==> src/rtl/cu_pkg.sv <==
// Shared definitions for the multi-cycle control unit: opcodes, FSM states,
// datapath select codes and the opcode classifier used by the FSM and decoder.
package cu_pkg;

    localparam int OP_WIDTH = 6;

    localparam logic [OP_WIDTH-1:0] OP_ADD   = 6'b000000;
    localparam logic [OP_WIDTH-1:0] OP_SUB   = 6'b000001;
    localparam logic [OP_WIDTH-1:0] OP_ADDIU = 6'b000010;
    localparam logic [OP_WIDTH-1:0] OP_AND   = 6'b010000;
    localparam logic [OP_WIDTH-1:0] OP_ANDI  = 6'b010001;
    localparam logic [OP_WIDTH-1:0] OP_ORI   = 6'b010010;
    localparam logic [OP_WIDTH-1:0] OP_XORI  = 6'b010011;
    localparam logic [OP_WIDTH-1:0] OP_SLL   = 6'b011000;
    localparam logic [OP_WIDTH-1:0] OP_SLT   = 6'b100110;
    localparam logic [OP_WIDTH-1:0] OP_SLTI  = 6'b100111;
    localparam logic [OP_WIDTH-1:0] OP_SW    = 6'b110000;
    localparam logic [OP_WIDTH-1:0] OP_LW    = 6'b110001;
    localparam logic [OP_WIDTH-1:0] OP_BEQ   = 6'b110100;
    localparam logic [OP_WIDTH-1:0] OP_BNE   = 6'b110101;
    localparam logic [OP_WIDTH-1:0] OP_BLTZ  = 6'b110110;
    localparam logic [OP_WIDTH-1:0] OP_J     = 6'b111000;
    localparam logic [OP_WIDTH-1:0] OP_JR    = 6'b111001;
    localparam logic [OP_WIDTH-1:0] OP_JAL   = 6'b111010;
    localparam logic [OP_WIDTH-1:0] OP_HALT  = 6'b111111;

    typedef enum logic [3:0] {
        S_IF     = 4'd0,
        S_ID     = 4'd1,
        S_EXE_AL = 4'd2,
        S_EXE_BR = 4'd3,
        S_EXE_LS = 4'd4,
        S_MEM    = 4'd5,
        S_WB_AL  = 4'd6,
        S_WB_LD  = 4'd7,
        S_HALT   = 4'd8
    } cuState;

    localparam logic [2:0] ALU_ADD = 3'b000;
    localparam logic [2:0] ALU_SUB = 3'b001;
    localparam logic [2:0] ALU_SLL = 3'b010;
    localparam logic [2:0] ALU_OR  = 3'b011;
    localparam logic [2:0] ALU_AND = 3'b100;
    localparam logic [2:0] ALU_SLT = 3'b101;
    localparam logic [2:0] ALU_XOR = 3'b110;

    localparam logic [1:0] PC_NEXT   = 2'b00;
    localparam logic [1:0] PC_BRANCH = 2'b01;
    localparam logic [1:0] PC_RS     = 2'b10;
    localparam logic [1:0] PC_JUMP   = 2'b11;

    localparam logic [1:0] DST_R31 = 2'b00;
    localparam logic [1:0] DST_RT  = 2'b01;
    localparam logic [1:0] DST_RD  = 2'b10;

    typedef enum logic [3:0] {
        CLS_ALU,
        CLS_BR,
        CLS_LW,
        CLS_SW,
        CLS_J,
        CLS_JR,
        CLS_JAL,
        CLS_HALT,
        CLS_ILLEGAL
    } opClass;

    function automatic opClass classifyOp(input logic [OP_WIDTH-1:0] op);
        case (op)
            OP_ADD, OP_SUB, OP_ADDIU, OP_AND, OP_ANDI, OP_ORI, OP_XORI,
            OP_SLL, OP_SLT, OP_SLTI:        return CLS_ALU;
            OP_BEQ, OP_BNE, OP_BLTZ:        return CLS_BR;
            OP_LW:                          return CLS_LW;
            OP_SW:                          return CLS_SW;
            OP_J:                           return CLS_J;
            OP_JR:                          return CLS_JR;
            OP_JAL:                         return CLS_JAL;
            OP_HALT:                        return CLS_HALT;
            default:                        return CLS_ILLEGAL;
        endcase
    endfunction

endpackage

==> src/rtl/cu_op_decode.sv <==
// Combinational decoder from the latched opcode to ALU/operand/destination
// selects and the opcode class consumed by the control FSM.
module cu_op_decode
    import cu_pkg::*;
(
    input  logic [OP_WIDTH-1:0] op,
    output logic [2:0]          aluOp,
    output logic                aluSrcA,
    output logic                aluSrcB,
    output logic                extSel,
    output logic [1:0]          regDst,
    output opClass              opCls
);

    assign opCls = classifyOp(op);

    // NOTE: every output gets a default before the case so no latch is inferred.
    always_comb begin
        aluOp   = ALU_ADD;
        aluSrcA = 1'b0;
        aluSrcB = 1'b0;
        extSel  = 1'b0;
        regDst  = DST_R31;
        case (op)
            OP_ADD:   regDst = DST_RD;
            OP_SUB:   begin aluOp = ALU_SUB; regDst = DST_RD; end
            OP_AND:   begin aluOp = ALU_AND; regDst = DST_RD; end
            OP_SLT:   begin aluOp = ALU_SLT; regDst = DST_RD; end
            OP_SLL:   begin aluOp = ALU_SLL; aluSrcA = 1'b1; regDst = DST_RD; end
            OP_ADDIU: begin aluSrcB = 1'b1; extSel = 1'b1; regDst = DST_RT; end
            OP_SLTI:  begin aluOp = ALU_SLT; aluSrcB = 1'b1; extSel = 1'b1; regDst = DST_RT; end
            OP_ANDI:  begin aluOp = ALU_AND; aluSrcB = 1'b1; regDst = DST_RT; end
            OP_ORI:   begin aluOp = ALU_OR;  aluSrcB = 1'b1; regDst = DST_RT; end
            OP_XORI:  begin aluOp = ALU_XOR; aluSrcB = 1'b1; regDst = DST_RT; end
            OP_LW, OP_SW: begin aluSrcB = 1'b1; extSel = 1'b1; regDst = DST_RT; end
            OP_BEQ, OP_BNE, OP_BLTZ: aluOp = ALU_SUB;
            default: ;
        endcase
    end

endmodule

==> src/rtl/multi_cycle_control_unit.sv <==
// Multi-cycle CPU control FSM: sequences IF/ID/EXE/MEM/WB, stalls on mem_ready,
// and drives datapath selects from the current state and the opcode latched in ID.
module multi_cycle_control_unit
    import cu_pkg::*;
#(
    parameter int OP_W         = OP_WIDTH,
    parameter bit ILLEGAL_TRAP = 1'b1
) (
    input  logic            CLK,
    input  logic            RST,
    input  logic [OP_W-1:0] Opcode,
    input  logic            zero,
    input  logic            sign,
    input  logic            mem_ready,
    output logic            PCWre,
    output logic            IRWre,
    output logic            InsMemRW,
    output logic            mRD,
    output logic            mWR,
    output logic            RegWre,
    output logic [1:0]      RegDst,
    output logic            WrRegDSrc,
    output logic            DBDataSrc,
    output logic            ALUsrcA,
    output logic            ALUsrcB,
    output logic            ExtSel,
    output logic [1:0]      PCSrc,
    output logic [2:0]      ALUOp,
    output logic [3:0]      state_o,
    output logic            retire
);

    cuState          state, nextState;
    logic [OP_W-1:0] opQ;
    opClass          idCls, exCls;
    logic [2:0]      decAluOp;
    logic            decSrcA, decSrcB, decExt;
    logic [1:0]      decRegDst;
    logic            branchTaken;

    cu_op_decode uDecode (
        .op      (opQ),
        .aluOp   (decAluOp),
        .aluSrcA (decSrcA),
        .aluSrcB (decSrcB),
        .extSel  (decExt),
        .regDst  (decRegDst),
        .opCls   (exCls)
    );

    // ID decodes the live IR field; later states use the latched copy.
    assign idCls   = classifyOp(Opcode);
    assign state_o = state;

    // NOTE: sequential state uses non-blocking assignments only.
    always_ff @(posedge CLK or negedge RST) begin
        if (!RST) begin
            state <= S_IF;
            opQ   <= '0;
        end else begin
            state <= nextState;
            if (state == S_ID) opQ <= Opcode;
        end
    end

    always_comb begin
        branchTaken = 1'b0;
        case (opQ)
            OP_BEQ:  branchTaken = zero;
            OP_BNE:  branchTaken = !zero;
            OP_BLTZ: branchTaken = sign;
            default: branchTaken = 1'b0;
        endcase
    end

    always_comb begin
        nextState = state;
        PCWre     = 1'b0;
        IRWre     = 1'b0;
        InsMemRW  = 1'b0;
        mRD       = 1'b0;
        mWR       = 1'b0;
        RegWre    = 1'b0;
        RegDst    = DST_R31;
        WrRegDSrc = 1'b0;
        DBDataSrc = 1'b0;
        ALUsrcA   = 1'b0;
        ALUsrcB   = 1'b0;
        ExtSel    = 1'b0;
        PCSrc     = PC_NEXT;
        ALUOp     = ALU_ADD;
        retire    = 1'b0;
        case (state)
            S_IF: begin
                InsMemRW = 1'b1;
                // Reset forces IF asynchronously; keep the IR write quiet while held.
                IRWre    = mem_ready && RST;
                if (mem_ready) nextState = S_ID;
            end
            S_ID: begin
                case (idCls)
                    CLS_J, CLS_JR, CLS_JAL: begin
                        PCWre     = 1'b1;
                        retire    = 1'b1;
                        PCSrc     = (idCls == CLS_JR) ? PC_RS : PC_JUMP;
                        RegWre    = (idCls == CLS_JAL);
                        nextState = S_IF;
                    end
                    CLS_ALU:  nextState = S_EXE_AL;
                    CLS_BR:   nextState = S_EXE_BR;
                    CLS_LW,
                    CLS_SW:   nextState = S_EXE_LS;
                    CLS_HALT: nextState = S_HALT;
                    default: begin
                        if (ILLEGAL_TRAP) begin
                            nextState = S_HALT;
                        end else begin
                            PCWre     = 1'b1;
                            retire    = 1'b1;
                            nextState = S_IF;
                        end
                    end
                endcase
            end
            S_EXE_AL, S_WB_AL: begin
                ALUOp   = decAluOp;
                ALUsrcA = decSrcA;
                ALUsrcB = decSrcB;
                ExtSel  = decExt;
                RegDst  = decRegDst;
                if (state == S_WB_AL) begin
                    RegWre    = 1'b1;
                    WrRegDSrc = 1'b1;
                    PCWre     = 1'b1;
                    retire    = 1'b1;
                    nextState = S_IF;
                end else begin
                    nextState = S_WB_AL;
                end
            end
            S_EXE_BR: begin
                ALUOp     = ALU_SUB;
                PCSrc     = branchTaken ? PC_BRANCH : PC_NEXT;
                PCWre     = 1'b1;
                retire    = 1'b1;
                nextState = S_IF;
            end
            S_EXE_LS, S_MEM: begin
                ALUOp   = ALU_ADD;
                ALUsrcB = 1'b1;
                ExtSel  = 1'b1;
                if (state == S_EXE_LS) begin
                    nextState = S_MEM;
                end else begin
                    mRD = (exCls == CLS_LW);
                    mWR = (exCls == CLS_SW);
                    if (mem_ready) begin
                        if (exCls == CLS_SW) begin
                            PCWre     = 1'b1;
                            retire    = 1'b1;
                            nextState = S_IF;
                        end else begin
                            nextState = S_WB_LD;
                        end
                    end
                end
            end
            S_WB_LD: begin
                RegWre    = 1'b1;
                RegDst    = DST_RT;
                WrRegDSrc = 1'b1;
                DBDataSrc = 1'b1;
                PCWre     = 1'b1;
                retire    = 1'b1;
                nextState = S_IF;
            end
            S_HALT: nextState = S_HALT;
            default: nextState = S_IF;
        endcase
    end

endmodule
==> config.mk <==
export PLATFORM = ihp-sg13g2
export DESIGN_NAME = multi_cycle_control_unit
export DESIGN_NICKNAME = d
export VERILOG_FILES = /design/src/rtl/cu_pkg.sv /design/src/rtl/cu_op_decode.sv /design/src/rtl/multi_cycle_control_unit.sv
export SDC_FILE = /design/constraint.sdc
export NUM_CORES = 1
export LEC_CHECK = 0
export ABC_AREA = 1
export CAP_MARGIN = 20
export CORE_MARGIN = 20
export CORE_UTILIZATION = 30
export DETAILED_ROUTE_END_ITERATION = 12
export DONT_BUFFER_PORTS = 1
export MAX_ROUTING_LAYER = Metal4
export PLACE_DENSITY = 0.46
export RECOVER_POWER = 50
export SYNTH_ARGS = -nofsm -noshare
export SYNTH_HDL_FRONTEND = slang
export SYNTH_SLANG_ARGS = --single-unit
==> constraint.sdc <==
create_clock -name CLK -period 1.35 [get_ports CLK]
set_clock_uncertainty 0.15 [all_clocks]
set_input_delay 0.27 -clock CLK [delete_from_list [all_inputs] [get_ports CLK]]
set_output_delay 0.27 -clock CLK [all_outputs]
set_load 0.03 [all_outputs]
==> ihp-sg13g2_excerpts/config.mk <==
# Excerpt of ihp-sg13g2/config.mk
# A value set with ?= is a default, which the design's own settings replace.
export DONT_USE_CELLS += \
sg13g2_lgcp_1 \
sg13g2_sighold \
sg13g2_slgcp_1 \
sg13g2_dfrbp_2
export IO_PLACER_V ?= Metal2
export IO_PLACER_H ?= Metal3
export CORE_MARGIN ?= 17.5
export PLACE_DENSITY ?= 0.65
export MIN_ROUTING_LAYER    ?= Metal2
export MAX_ROUTING_LAYER    ?= Metal5
==> ihp-sg13g2_excerpts/tech.lef <==
# Excerpt of ihp-sg13g2/lef/sg13g2_tech.lef
LAYER Metal1
  TYPE ROUTING ;
  DIRECTION HORIZONTAL ;
  PITCH 0.42 ;
  WIDTH 0.16 ;
END Metal1
LAYER Metal2
  TYPE ROUTING ;
  DIRECTION VERTICAL ;
  PITCH 0.48 ;
  WIDTH 0.20 ;
END Metal2
LAYER Metal3
  TYPE ROUTING ;
  DIRECTION HORIZONTAL ;
  PITCH 0.42 ;
  WIDTH 0.20 ;
END Metal3
LAYER Metal4
  TYPE ROUTING ;
  DIRECTION VERTICAL ;
  PITCH 0.48 ;
  WIDTH 0.20 ;
END Metal4
LAYER Metal5
  TYPE ROUTING ;
  DIRECTION HORIZONTAL ;
  PITCH 0.42 ;
  WIDTH 0.20 ;
END Metal5
# Excerpt of ihp-sg13g2/lef/sg13g2_stdcell.lef
SITE CoreSite
  CLASS CORE ;
  SIZE 0.48 BY 3.78 ;
END CoreSite
==> ihp-sg13g2_excerpts/setRC.tcl <==
# Excerpt of ihp-sg13g2/setRC.tcl
# kohm/um and pF/um, for estimates until the routed wires are extracted.
set_layer_rc -layer Metal2 -resistance 2.53519E-03 -capacitance 1.69121E-04
set_layer_rc -layer Metal3 -resistance 1.54329E-03 -capacitance 1.82832E-04
set_layer_rc -layer Metal4 -resistance 6.31424E-04 -capacitance 1.66454E-04
set_layer_rc -layer Metal5 -resistance 6.84051E-04 -capacitance 8.57431E-05
set_wire_rc -signal -resistance 2.07259E-03 -capacitance 1.73072E-04
set_wire_rc -clock -resistance 2.48603E-03 -capacitance 1.44812E-04
==> ihp-sg13g2_excerpts/cells.lib <==
/* An excerpt, not the whole library; the values are those that the flow read. Cells: for some kinds
   of gate, the type with the most total area after synthesis of the first run. Some cells of the
   worst setup path after layout of the first run are included. Delay tables are given for some arcs
   of that path. Everything else is left out. */
/* ihp-sg13g2/lib/sg13g2_stdcell_typ_1p20V_25C.lib */
library (sg13g2_stdcell_typ_1p20V_25C) {
  delay_model : table_lookup;
  capacitive_load_unit (1,pf);
  leakage_power_unit : "1pW";
  time_unit : "1ns";
  voltage_unit : "1V";
  nom_temperature : 25;
  nom_voltage : 1.2;
  operating_conditions (sg13g2_stdcell_typ_1p20V_25C) {
    process : 1;
    temperature : 25;
    voltage : 1.2;
  }
  lu_table_template (TIMING_DELAY_7x7ds1) {
    variable_1 : input_net_transition;
    variable_2 : total_output_net_capacitance;
  }
  cell (sg13g2_a21oi_2) {
    area : 14.5152;
    pin (Y) {
      direction : "output";
      function : "!((A1*A2)+B1)";
      max_capacitance : 0.6;
      timing () {
        related_pin : "A2";
        timing_sense : negative_unate;
        timing_type : combinational;
        cell_fall (TIMING_DELAY_7x7ds1) {
          index_1 ("0.0186, 0.0966, 0.174, 0.3294, 0.6408, 1.263, 2.5074");
          index_2 ("0.001, 0.0468, 0.078, 0.1296, 0.216, 0.36, 0.6");
          values ( \
            "0.0407251, 0.137925, 0.202065, 0.307787, 0.48467, 0.778815, 1.269", \
            "0.0687005, 0.175312, 0.239961, 0.345859, 0.522582, 0.817359, 1.30722", \
            "0.0866366, 0.20758, 0.274904, 0.381935, 0.558917, 0.853367, 1.34405", \
            "0.11129, 0.26087, 0.336004, 0.449969, 0.630277, 0.925324, 1.41572", \
            "0.144108, 0.344108, 0.436008, 0.566609, 0.763178, 1.06845, 1.56157", \
            "0.187736, 0.467709, 0.587161, 0.751876, 0.984449, 1.32542, 1.84446", \
            "0.247789, 0.635837, 0.80511, 1.02643, 1.32488, 1.7403, 2.3329" \
          );
        }
      }
    }
    pin (A1) {
      direction : "input";
      capacitance : 0.00581304;
    }
    pin (A2) {
      direction : "input";
      capacitance : 0.00608028;
    }
    pin (B1) {
      direction : "input";
      capacitance : 0.00564011;
    }
  }
  cell (sg13g2_buf_2) {
    area : 9.072;
    pin (X) {
      direction : "output";
      function : "A";
      max_capacitance : 0.6;
      timing () {
        related_pin : "A";
        timing_sense : positive_unate;
        timing_type : combinational;
        cell_rise (TIMING_DELAY_7x7ds1) {
          index_1 ("0.0186, 0.0966, 0.174, 0.3294, 0.6408, 1.263, 2.5074");
          index_2 ("0.001, 0.0468, 0.078, 0.1296, 0.216, 0.36, 0.6");
          values ( \
            "0.0560683, 0.126202, 0.169967, 0.241918, 0.362315, 0.562233, 0.895548", \
            "0.0935084, 0.164723, 0.20844, 0.280341, 0.400506, 0.601202, 0.934418", \
            "0.117733, 0.190429, 0.234213, 0.306203, 0.42641, 0.626761, 0.960431", \
            "0.152792, 0.229717, 0.272788, 0.344359, 0.46425, 0.664215, 0.997503", \
            "0.200937, 0.287749, 0.330368, 0.401223, 0.520785, 0.719891, 1.05289", \
            "0.26609, 0.368462, 0.411913, 0.48229, 0.601108, 0.800279, 1.13212", \
            "0.354724, 0.48041, 0.528316, 0.600564, 0.719995, 0.917843, 1.24889" \
          );
        }
      }
    }
    pin (A) {
      direction : "input";
      capacitance : 0.00261926;
    }
  }
  cell (sg13g2_dfrbpq_1) {
    area : 48.9888;
    cell_leakage_power : 510.516;
    pin (Q) {
      direction : "output";
      function : "IQ";
      max_capacitance : 0.3;
    }
    pin (CLK) {
      direction : "input";
      capacitance : 0.00276968;
    }
    pin (D) {
      direction : "input";
      capacitance : 0.00141962;
    }
    pin (RESET_B) {
      direction : "input";
      capacitance : 0.00508666;
    }
    ff (IQ,IQN) {
      clear : "RESET_B'";
      clocked_on : "CLK";
      next_state : "D";
    }
  }
  cell (sg13g2_inv_1) {
    area : 5.4432;
    cell_leakage_power : 63.0032;
    pin (Y) {
      direction : "output";
      function : "!(A)";
      max_capacitance : 0.3;
    }
    pin (A) {
      direction : "input";
      capacitance : 0.00286745;
    }
  }
  cell (sg13g2_nand2_1) {
    area : 7.2576;
    cell_leakage_power : 81.2456;
    pin (Y) {
      direction : "output";
      function : "!(A*B)";
      max_capacitance : 0.3;
    }
    pin (A) {
      direction : "input";
      capacitance : 0.00288593;
    }
    pin (B) {
      direction : "input";
      capacitance : 0.00297812;
    }
  }
  cell (sg13g2_nor2_1) {
    area : 7.2576;
    cell_leakage_power : 82.9235;
    pin (Y) {
      direction : "output";
      function : "!(A+B)";
      max_capacitance : 0.3;
    }
    pin (A) {
      direction : "input";
      capacitance : 0.00304068;
    }
    pin (B) {
      direction : "input";
      capacitance : 0.00291906;
    }
  }
  cell (sg13g2_o21ai_1) {
    area : 9.072;
    cell_leakage_power : 126.64;
    pin (Y) {
      direction : "output";
      function : "!((A1+A2)*B1)";
      max_capacitance : 0.3;
    }
    pin (A1) {
      direction : "input";
      capacitance : 0.00337155;
    }
    pin (A2) {
      direction : "input";
      capacitance : 0.0033406;
    }
    pin (B1) {
      direction : "input";
      capacitance : 0.00320963;
    }
  }
}
* The excerpt's cells in the synthesized netlist of the first run
** Instances and area
- dfrbpq_1 :: number 10, total area 489.9 µm²
- nand2_1 :: number 32, total area 232.2 µm²
- nor2_1 :: number 19, total area 137.9 µm²
- o21ai_1 :: number 13, total area 117.9 µm²
- inv_1 :: number 21, total area 114.3 µm²
- a21oi_2 :: number 1, total area 14.5 µm²
- types not in the excerpt (20) :: number 66, total area 689.4 µm²
- total :: number 162, total area 1796.2 µm²

* Worst setup path after layout of the first run, arc by arc
Loads are pin plus wire capacitance. Wire resistance can move a delay away from a plain table lookup.
** Launch
- Path kind :: register to output
- Clock arrival at the launching flip-flop :: 0.1683 ns
** Arcs
- dfrbpq_2 :: pins CLK -> Q, edges rise -> fall, wire delay to the input 0.0000 ns, input slew 0.0419 ns, load 0.0280 pF, arc delay 0.2145 ns, output arrival 0.3828 ns
- inv_8 :: pins A -> Y, edges fall -> rise, wire delay to the input 0.0004 ns, input slew 0.0554 ns, load 0.0169 pF, arc delay 0.0298 ns, output arrival 0.4130 ns
- nand3_1 :: pins C -> Y, edges rise -> fall, wire delay to the input 0.0001 ns, input slew 0.0225 ns, load 0.0096 pF, arc delay 0.1106 ns, output arrival 0.5238 ns
- nor3_2 :: pins A -> Y, edges fall -> rise, wire delay to the input 0.0001 ns, input slew 0.1036 ns, load 0.0109 pF, arc delay 0.1411 ns, output arrival 0.6650 ns
- buf_2 :: pins A -> X, edges rise -> rise, wire delay to the input 0.0001 ns, input slew 0.1045 ns, load 0.0067 pF, arc delay 0.1049 ns, output arrival 0.7700 ns
- inv_2 :: pins A -> Y, edges rise -> fall, wire delay to the input 0.0001 ns, input slew 0.0291 ns, load 0.0038 pF, arc delay 0.0231 ns, output arrival 0.7932 ns
- o21ai_1 :: pins B1 -> Y, edges fall -> rise, wire delay to the input 0.0000 ns, input slew 0.0139 ns, load 0.0081 pF, arc delay 0.0489 ns, output arrival 0.8421 ns
- a21oi_2 :: pins A2 -> Y, edges rise -> fall, wire delay to the input 0.0001 ns, input slew 0.1186 ns, load 0.0072 pF, arc delay 0.0888 ns, output arrival 0.9310 ns
- nor2_2 :: pins A -> Y, edges fall -> rise, wire delay to the input 0.0001 ns, input slew 0.0503 ns, load 0.0113 pF, arc delay 0.0808 ns, output arrival 1.0119 ns
- buf_8 :: pins A -> X, edges rise -> rise, wire delay to the input 0.0002 ns, input slew 0.0640 ns, load 0.0330 pF, arc delay 0.0903 ns, output arrival 1.1024 ns
** End of the path
- Arrival :: 1.1030 ns
- Required time :: 0.9300 ns
- Path slack :: -0.1730 ns

==> key figures, run 1 <==
Status
  • Outcome: finished, violations left
  • Violated checks: negative setup slack

Setup path
  • Nature of the critical path startpoint: flop
  • FF-to-FF setup slack: -0.01 ns
  • Critical path fanouts, max: 4
  • Crit path to: RegDst[1]
  • CP Capture Type: output pin
  • Setup CP Type: flop to output pin
  • Critical path startpoint: opQ[3]
  • CP required: 0.93 ns
  • FF-to-FF End: state_o[0]
  • Worst R2R Path Depth: 10
  • Arr. time, crit path: 1.10 ns
  • R2R Path Start: opQ[3]

Clock tree
  • CTS Hold Buffers Added: 0
  • Clk sink count: 10
  • Clock Latency Late Sink: 0.17 ns
  • H-tree levels: 1
  • CTS tree: built
  • Clock Root Buffer: buf_4
  • Clock-pin slew on the worst setup and hold paths: 0.04 ns
  • Max Buffers Root-to-Sink: 2
  • Total CTS buffers: 3

Yosys
  • Synthesized net count: 173
  • Syn Area/Cell: 11.09 sq um
  • Count of different cell masters after synthesis: 26
  • Ys Warns: 1
  • Flops & latches, synth: 10
  • Mapped Area: 1796 sq um
  • Syn Inst Count: 162
  • Sequential-to-total area share from yosys stat: 27.27%

Detailed routing
  • Via density: 5.351
  • Metal2 wire length: 2710 um
  • Metal4 routed WL: 220 um
  • DRT Pass-1 Iters: 4
  • WL per Instance: 20.86 um
  • Vias: 1295
  • # DRC: 0
  • Post-DRT Antenna Nets: 0
  • Routed wl Metal3: 2117 um
  • Final wirelength: 5049 um
  • DRT iter0 DRCs: 46

Die
  • Chip Height: 117.4 um
  • Starting Density: 32.57%
  • Core ar.: 5516 sq um
  • Die area: 13780 sq um
  • Die W: 117.4 um
  • Boundary Pins: 34
  • Placement Rows: 19
  • N_taps: 0

Layout
  • Layout cell share with drive strength beyond 1: 37.19%
  • Fin cells: 242
  • Area growth syn-to-layout: 53.43%
  • Multi-input gate area: 1196 sq um
  • Most frequent cells in the layout: 58 x buf_1, 24 x nand2_1, 18 x nand3_1
  • Fill cell count: 351
  • Ant. Diodes: 0
  • Register area: 504.4 sq um
  • Nets: 254
  • Commonest non-fill, non-tap cell in the layout: buf_1

Job
  • Max-cap viol count: 0

Timing
  • Fin worst setup slack: -0.1731 ns
  • Fin crit period: 1.523 ns
  • Worst slew margin: 91.82%
  • Hold Vio Cnt, Final: 0
  • Max-fanout violation count: 0
  • WHS: 0.04448 ns
  • Setup_tns: -1.439 ns
  • Final setup viols: 16
  • Worst slew pin tran: 0.2051 ns
  • RSZ-0062 raised after global routing: true
  • Fmax achieved: 656.6 MHz
  • Max Slew Vio Count: 0
  • Final worst path period share: 112.8%

Power and ir drop
  • IR drop worst, VDD: 0.005087 V
  • Static leakage: 188.7 nW
  • Pwr/cell area: 775.5 nW/um^2

Place
  • Hpwl dp: 4004 um
  • PortBufs: 0
  • Inst Count DP: 209
  • Final GP Congestion: 0.6228
  • Pre-CTS WS: -0.1502 ns

GRT
  • Grt total ovfl: 0
  • Initial antenna violation count: 0
  • Vias in the first global route: 1285
  • First-pass GRT wire length: 7790 um
  • Largest net degree at the start of global routing: 12
  • GRT Total Usage: 6.821%

Worst hold path
  • Hold Crit Class: input port to asynchronous set/reset pin
-- layer usage --
layer | up-vias | share of wire [%] | global-route usage (%)
Metal2 | 563 | 54 | 13.42
Metal5 | - | 0 | -
Metal3 | 38 | 42 | 6.933
Metal4 | 0 | 4.4 | 0.06849
Metal1 | 694 | - | -
-- synth_stat cells, drive strengths merged --
| library cell | count | area share (%) |
|---|---|---|
| buf | 2 | 0.81 |
| nor2 | 21 | 8.9 |
| nand2b | 1 | 0.51 |
| nor4 | 2 | 1.8 |
| dfrbpq | 10 | 27 |
| inv | 31 | 11 |
| and3 | 2 | 1.4 |
| xnor2 | 1 | 0.81 |
| nand2 | 35 | 15 |
| nand3b | 3 | 2.1 |
| nor2b | 3 | 1.5 |
| a221oi | 1 | 0.81 |
| o21ai | 13 | 6.6 |
| nand3 | 18 | 9.1 |
| a21o | 3 | 2.1 |
| nor3 | 7 | 5.2 |
| a21oi | 8 | 4.3 |
| a22oi | 1 | 0.60 |
-- cell type report --
type | count | share of cell area, %
Sequential cell | 10 | 18.30
Clock buffer | 4 | 1.843
Multi-Input combinational cell | 119 | 43.38
Timing Repair Buffer | 78 | 27.06
Inverter | 31 | 9.414
-- worst min path at each step --
| stage | cells past startpoint | end | slack [ns] |
|---|---|---|---|
| final | 0 | opQ[3] | 0.04 |
| after global routing | 0 | opQ[3] | 0.04 |
| after CTS | 0 | opQ[3] | 0.04 |
| after detailed placement | 2 | opQ[5] | 0.18 |
| after global placement | 2 | opQ[5] | 0.17 |
| after floorplan | 2 | opQ[5] | 0.15 |
-- what timing repair did --
item	CTS	global route
setup endpoints to repair	17	19
resized for setup	34	28
pin swaps	17	22
setup buffers	21	17
-- registers in the layout, indices dropped and copies added, names as in the netlist --
register  flops
opQ           6
state_o       4
-- metrics by stage --
step | utilization (%) | cell area (sq um) | total power [mW]
6_report | 49.97 | 2756 | 2.137
3_5_place_dp | 41.18 | 2272 | 1.671
5_1_grt | 49.97 | 2756 | 2.296
3_3_place_gp | 41.18 | 2272 | 1.661
2_1_floorplan | - | 1856 | 1.349
4_1_cts | 46.38 | 2558 | 1.995
-- logic make-up after synthesis --
kind of cell    synth area share [%]
simple gates                   45.25
buf+inv                        12.22
flops                          27.27
compound gates                 14.44
xor+xnor                      0.8081
-- critical path, stage by stage (launching register included) --
cell and delay, ns:
dfrbpq_2 0.21, inv_8 0.03, nand3_1 0.11, nor3_2 0.14, buf_2 0.10, inv_2 0.02
o21ai_1 0.05, a21oi_2 0.09, nor2_2 0.08, buf_8 0.09
-- power breakdown --
group / switching [mW] / internal [mW]
Sequential: 0.109 / 0.616
Combinational: 0.731 / 0.526
Clock: 0.0655 / 0.0898
Power figures use the tool's default switching activity.
==> inputs of run 2 (changes only) <==
--- a/config.mk
+++ b/config.mk
@@ -12,8 +12,7 @@
 export DETAILED_ROUTE_END_ITERATION = 12
 export DONT_BUFFER_PORTS = 1
 export MAX_ROUTING_LAYER = Metal4
-export PLACE_DENSITY = 0.46
-export RECOVER_POWER = 50
+export PLACE_DENSITY_LB_ADDON = 0.1
 export SYNTH_ARGS = -nofsm -noshare
 export SYNTH_HDL_FRONTEND = slang
 export SYNTH_SLANG_ARGS = --single-unit
==> run 2 against run 1 <==
  * The flow still finishes with violations (negative setup slack)
  * Utilization increased by 0.23 points
  * Register-to-register slack gained 0.02 ns
  * Flip-flop and latch count is the same
  * Via count is 2.6% lower
  * Critical endpoint is now RegDst[0]
  * Largest cell class unchanged
==> key figures, run 2 (synthesized netlist as in run 1, its figures left out) <==
Status
  • Outcome: finished, violations left
  • Violated checks: negative setup slack

Detailed routing
  • WL per Instance: 20.78 um
  • Post-DRT Antenna Nets: 0
  • DRT iter0 DRCs: 57
  • Final wirelength: 4967 um
  • Via density: 5.276
  • # DRC: 0
  • Vias: 1261
  • DRT Pass-1 Iters: 4

Clock tree
  • Max Buffers Root-to-Sink: 2
  • Clock-pin slew on the worst setup and hold paths: 0.04 ns
  • Clock Root Buffer: buf_4
  • Clk sink count: 10
  • Total CTS buffers: 3
  • Clock Latency Late Sink: 0.17 ns
  • H-tree levels: 1
  • CTS tree: built

Timing
  • Worst slew pin tran: 0.2193 ns
  • WHS: 0.04705 ns
  • Max Slew Vio Count: 0
  • RSZ-0062 raised after global routing: true
  • Max-fanout violation count: 0
  • Fmax achieved: 658.6 MHz
  • Hold Vio Cnt, Final: 0
  • Worst slew margin: 91.25%
  • Setup_tns: -1.541 ns
  • Final setup viols: 15
  • Final worst path period share: 112.5%
  • Fin crit period: 1.518 ns
  • Fin worst setup slack: -0.1684 ns

Setup path
  • Nature of the critical path startpoint: flop
  • CP required: 0.93 ns
  • Arr. time, crit path: 1.10 ns
  • CP Capture Type: output pin
  • Critical path fanouts, max: 4
  • Setup CP Type: flop to output pin

Layout
  • Most frequent cells in the layout: 54 x buf_1, 26 x nand2_1, 18 x nand3_1
  • Layout Utilization: 50.20%
  • Most flops, register: opQ
  • Fin cells: 239
  • Nets: 251
  • Layout cell share with drive strength beyond 1: 39.75%
  • Ant. Diodes: 0
  • Commonest non-fill, non-tap cell in the layout: buf_1
  • Max FFs per register: 6
  • Final Instance Area: 2769 sq um
  • Area growth syn-to-layout: 54.14%

Place
  • Hpwl dp: 3863 um
  • PortBufs: 0
  • Pre-CTS WS: -0.1362 ns
  • DP Area: 2264 sq um
  • Final GP Congestion: 0.6213
  • Inst Count DP: 208

Power and ir drop
  • IR drop worst, VDD: 0.006591 V
  • Pwr/cell area: 789.2 nW/um^2
  • Tot Pwr: 2.185 mW
  • Static leakage: 188.7 nW

GRT
  • Vias in the first global route: 1304
  • Grt total ovfl: 0
  • First-pass GRT wire length: 7718 um
  • Initial antenna violation count: 0
  • Largest net degree at the start of global routing: 12
  • GRT Total Usage: 6.677%

Worst hold path
  • Hold Crit Class: input port to asynchronous set/reset pin

Die
  • Core ar.: 5516 sq um
  • Placement Rows: 19
  • Chip Height: 117.4 um
  • Die W: 117.4 um
  • Die area: 13780 sq um
  • Starting Density: 32.57%
  • Boundary Pins: 34
  • N_taps: 0

Job
  • Max-cap viol count: 0
==> run 2: changes by cell type in the layout (fill, tap and decap cells not counted), sizes merged <==
cell | previous run | this run
buf | 82 | 79
==> run 2: worst paths after layout <==
kind	startpoint	endpoint	slack, ns	depth (start not counted)
min in group CLK	Opcode[5]	opQ[5]	0.09	2
min	RST	opQ[2]	0.05	0
min reg2reg	opQ[5]	opQ[5]	0.17	2
max	opQ[3]	RegDst[0]	-0.17	7
max reg2reg	opQ[2]	state_o[0]	0.01	10
max in group asynchronous	RST	state_o[0]	0.98	0
==> run 2: final cells by class <==
type,count,area (sq um)
Clock buffer,4,50.80
Fill cell,348,2747
Inverter,31,268.5
Multi-Input combinational cell,119,1201
Sequential cell,10,508.0
Timing Repair Buffer,75,740.3
==> run 2: per-layer routing <==
layer / vias to the layer above / GRT usage, % / share of wire, % / routed length (um)
Metal3: 8 / 7.191 / 42 / 2094
Metal1: 691 / - / - / -
Metal4: 0 / 0 / 0.95 / 47
Metal2: 562 / 12.67 / 57 / 2825
Metal5: - / - / 0 / 0
==> run 2: critical path, cell delays in order (launching register included) <==
cell and delay (ns):
dfrbpq_2 0.21, inv_8 0.03, nand3_1 0.11, nor3_2 0.14, a221oi_1 0.11, nand2b_2 0.14
nand3b_1 0.05, buf_2 0.12
==> run 2: timing repair <==
action / CTS / global route
gates resized for setup: 42 / 26
setup buffers: 21 / 12
pin swaps: 15 / 22
endpoints found under the setup margin: 17 / 20
hold buffers: 0 / 0
==> run 2: power breakdown <==
group | internal [mW] | switching (mW)
combinational | 0.561 | 0.737
clock | 0.0897 | 0.0632
sequential | 0.621 | 0.113
total | 1.27 | 0.913
==> inputs of run 3 (changes only) <==
--- a/config.mk
+++ b/config.mk
@@ -13,6 +13,7 @@
 export DONT_BUFFER_PORTS = 1
 export MAX_ROUTING_LAYER = Metal4
 export PLACE_DENSITY_LB_ADDON = 0.1
+export SETUP_SLACK_MARGIN = 0.5
 export SYNTH_ARGS = -nofsm -noshare
 export SYNTH_HDL_FRONTEND = slang
 export SYNTH_SLANG_ARGS = --single-unit
==> run 3 against run 2 <==
  * The run still ends with negative setup slack unresolved
  * Sequential share of layout area shrank 1.0 points
  * Maximum frequency up 2.8%
  * Non-clock buffer count unchanged
  * Power increased by 13%
  * Largest cell class unchanged
  * Highest routed layer unchanged
==> key figures, run 3 (synthesized netlist as in run 1, its figures left out) <==
Layout
  • Ant. Diodes: 0
  • Commonest non-fill, non-tap cell in the layout: buf_1
  • Multi-input gate area: 1214 sq um
  • Most flops, register: opQ
  • Fill cell count: 327
  • Layout cell share with drive strength beyond 1: 47.06%
  • Area growth syn-to-layout: 63.43%
  • Most frequent cells in the layout: 43 x buf_1, 23 x nand2_1, 18 x nand3_1
  • Register area: 508.0 sq um
  • Layout Utilization: 53.22%
  • Nets: 251
  • Max FFs per register: 6

Power and ir drop
  • IR drop worst, VDD: 0.01086 V
  • Pwr/cell area: 843.4 nW/um^2
  • Internal Power: 1.497 mW
  • Sequential share of power: 29.9%
  • Static leakage: 185.9 nW
  • Switching portion of total power: 39.55%
  • Clock power frac: 5.9%
  • Sw Pwr: 0.9791 mW
  • Comb pwr share: 64.2%
  • Tot Pwr: 2.476 mW

GRT
  • First-pass GRT wire length: 7884 um
  • GRT Total Usage: 7.068%
  • Initial antenna violation count: 0
  • Grt total ovfl: 0
  • Vias in the first global route: 1309
  • Largest net degree at the start of global routing: 12

Clock tree
  • Clock Latency Late Sink: 0.17 ns
  • H-tree levels: 1
  • Max Buffers Root-to-Sink: 2
  • Clock Root Buffer: buf_4
  • Clk sink count: 10
  • Clock-pin slew on the worst setup and hold paths: 0.04 ns
  • CTS tree: built
  • Total CTS buffers: 3

Timing
  • Final setup viols: 18
  • Max-fanout violation count: 0
  • WHS: 0.04703 ns
  • Fin worst setup slack: -0.1264 ns
  • Setup_tns: -1.415 ns
  • Max Slew Vio Count: 0
  • Worst slew pin tran: 0.1912 ns
  • Worst slew margin: 92.37%
  • Final worst path period share: 109.4%
  • RSZ-0062 raised after global routing: true
  • Hold Vio Cnt, Final: 0
  • Fin crit period: 1.476 ns
  • Fmax achieved: 677.3 MHz

Setup path
  • CP Capture Type: output pin
  • R2R Path Start: state_o[3]
  • Critical path fanouts, max: 4
  • Critical path startpoint: opQ[3]
  • CP required: 0.93 ns
  • Setup CP Type: flop to output pin
  • Arr. time, crit path: 1.06 ns
  • Nature of the critical path startpoint: flop

Die
  • Die area: 13780 sq um
  • Placement Rows: 19
  • Core ar.: 5516 sq um
  • Starting Density: 32.57%
  • N_taps: 0
  • Boundary Pins: 34
  • Die W: 117.4 um
  • Chip Height: 117.4 um

Detailed routing
  • Via density: 5.412
  • WL per Instance: 21.37 um
  • # DRC: 0
  • Vias: 1288
  • DRT Pass-1 Iters: 5
  • Post-DRT Antenna Nets: 0
  • Final wirelength: 5085 um
  • DRT iter0 DRCs: 51

Status
  • Violated checks: negative setup slack
  • Outcome: finished, violations left

Worst hold path
  • Hold Crit Class: input port to asynchronous set/reset pin

Place
  • Hpwl dp: 3753 um
  • PortBufs: 0
  • Pre-CTS WS: -0.1130 ns
  • Final GP Congestion: 0.6247

Job
  • Max-cap viol count: 0
-- run 3: changes by cell type in the layout (fill, tap and decap cells not counted), sizes merged --
cell	delta
buf	-1
-- run 3: path summary, 6_finish.rpt --
| path | to | cells past startpoint | slack (ns) |
|---|---|---|---|
| worst min-delay path | opQ[3] | 0 | 0.05 |
| max in group asynchronous | opQ[1] | 0 | 0.98 |
| worst max-delay path | ALUOp[0] | 8 | -0.13 |
| min in group CLK | opQ[4] | 2 | 0.08 |
| worst min register to register | opQ[3] | 2 | 0.19 |
| worst max register to register | state_o[0] | 12 | -0.08 |
-- run 3: timing repair --
action,CTS,global route
setup buffers,29,7
pin swaps,15,17
setup endpoints to repair,33,33
hold buffers,0,0
resized for setup,59,20
-- run 3: routing by layer --
metal / global-route usage (%) / up-vias / routed length, um
Metal3: 7.423 / 22 / 2184
Metal1: - / 689 / -
Metal5: - / - / 0
Metal2: 13.66 / 577 / 2806
Metal4: 0 / 0 / 94
-- run 3: per-stage QoR --
stage | std cells | area (sq um)
2_1_floorplan | 162 | 1918
5_1_grt | 238 | 2936
6_report | 238 | 2936
4_1_cts | 231 | 2762
3_5_place_dp | 199 | 2199
3_3_place_gp | 199 | 2199
-- run 3: cell type report --
cell class / instances / area share [%]
Timing Repair Buffer: 75 / 30.66
Multi-Input combinational cell: 119 / 41.35
Clock buffer: 3 / 1.483
Inverter: 31 / 9.209
Sequential cell: 10 / 17.31
-- run 3: power by group through the flow --
stage                     Clock, mW  Sequential [mW]  Combinational [mW]
final                         0.147            0.740                1.59
after CTS                     0.149            0.738                1.38
after detailed placement          0            0.757               0.919
after global placement            0            0.756               0.914
after global routing          0.157            0.755                1.71
after floorplan                   0            0.781               0.634
-- run 3: worst max-delay path: stages (launching register included) --
cell      delay [ns]
dfrbpq_2        0.21
inv_8           0.03
nand3_1         0.10
nor3_2          0.13
buf_2           0.10
buf_2           0.08
a21oi_1         0.04
nand3_1         0.04
a21o_2          0.16
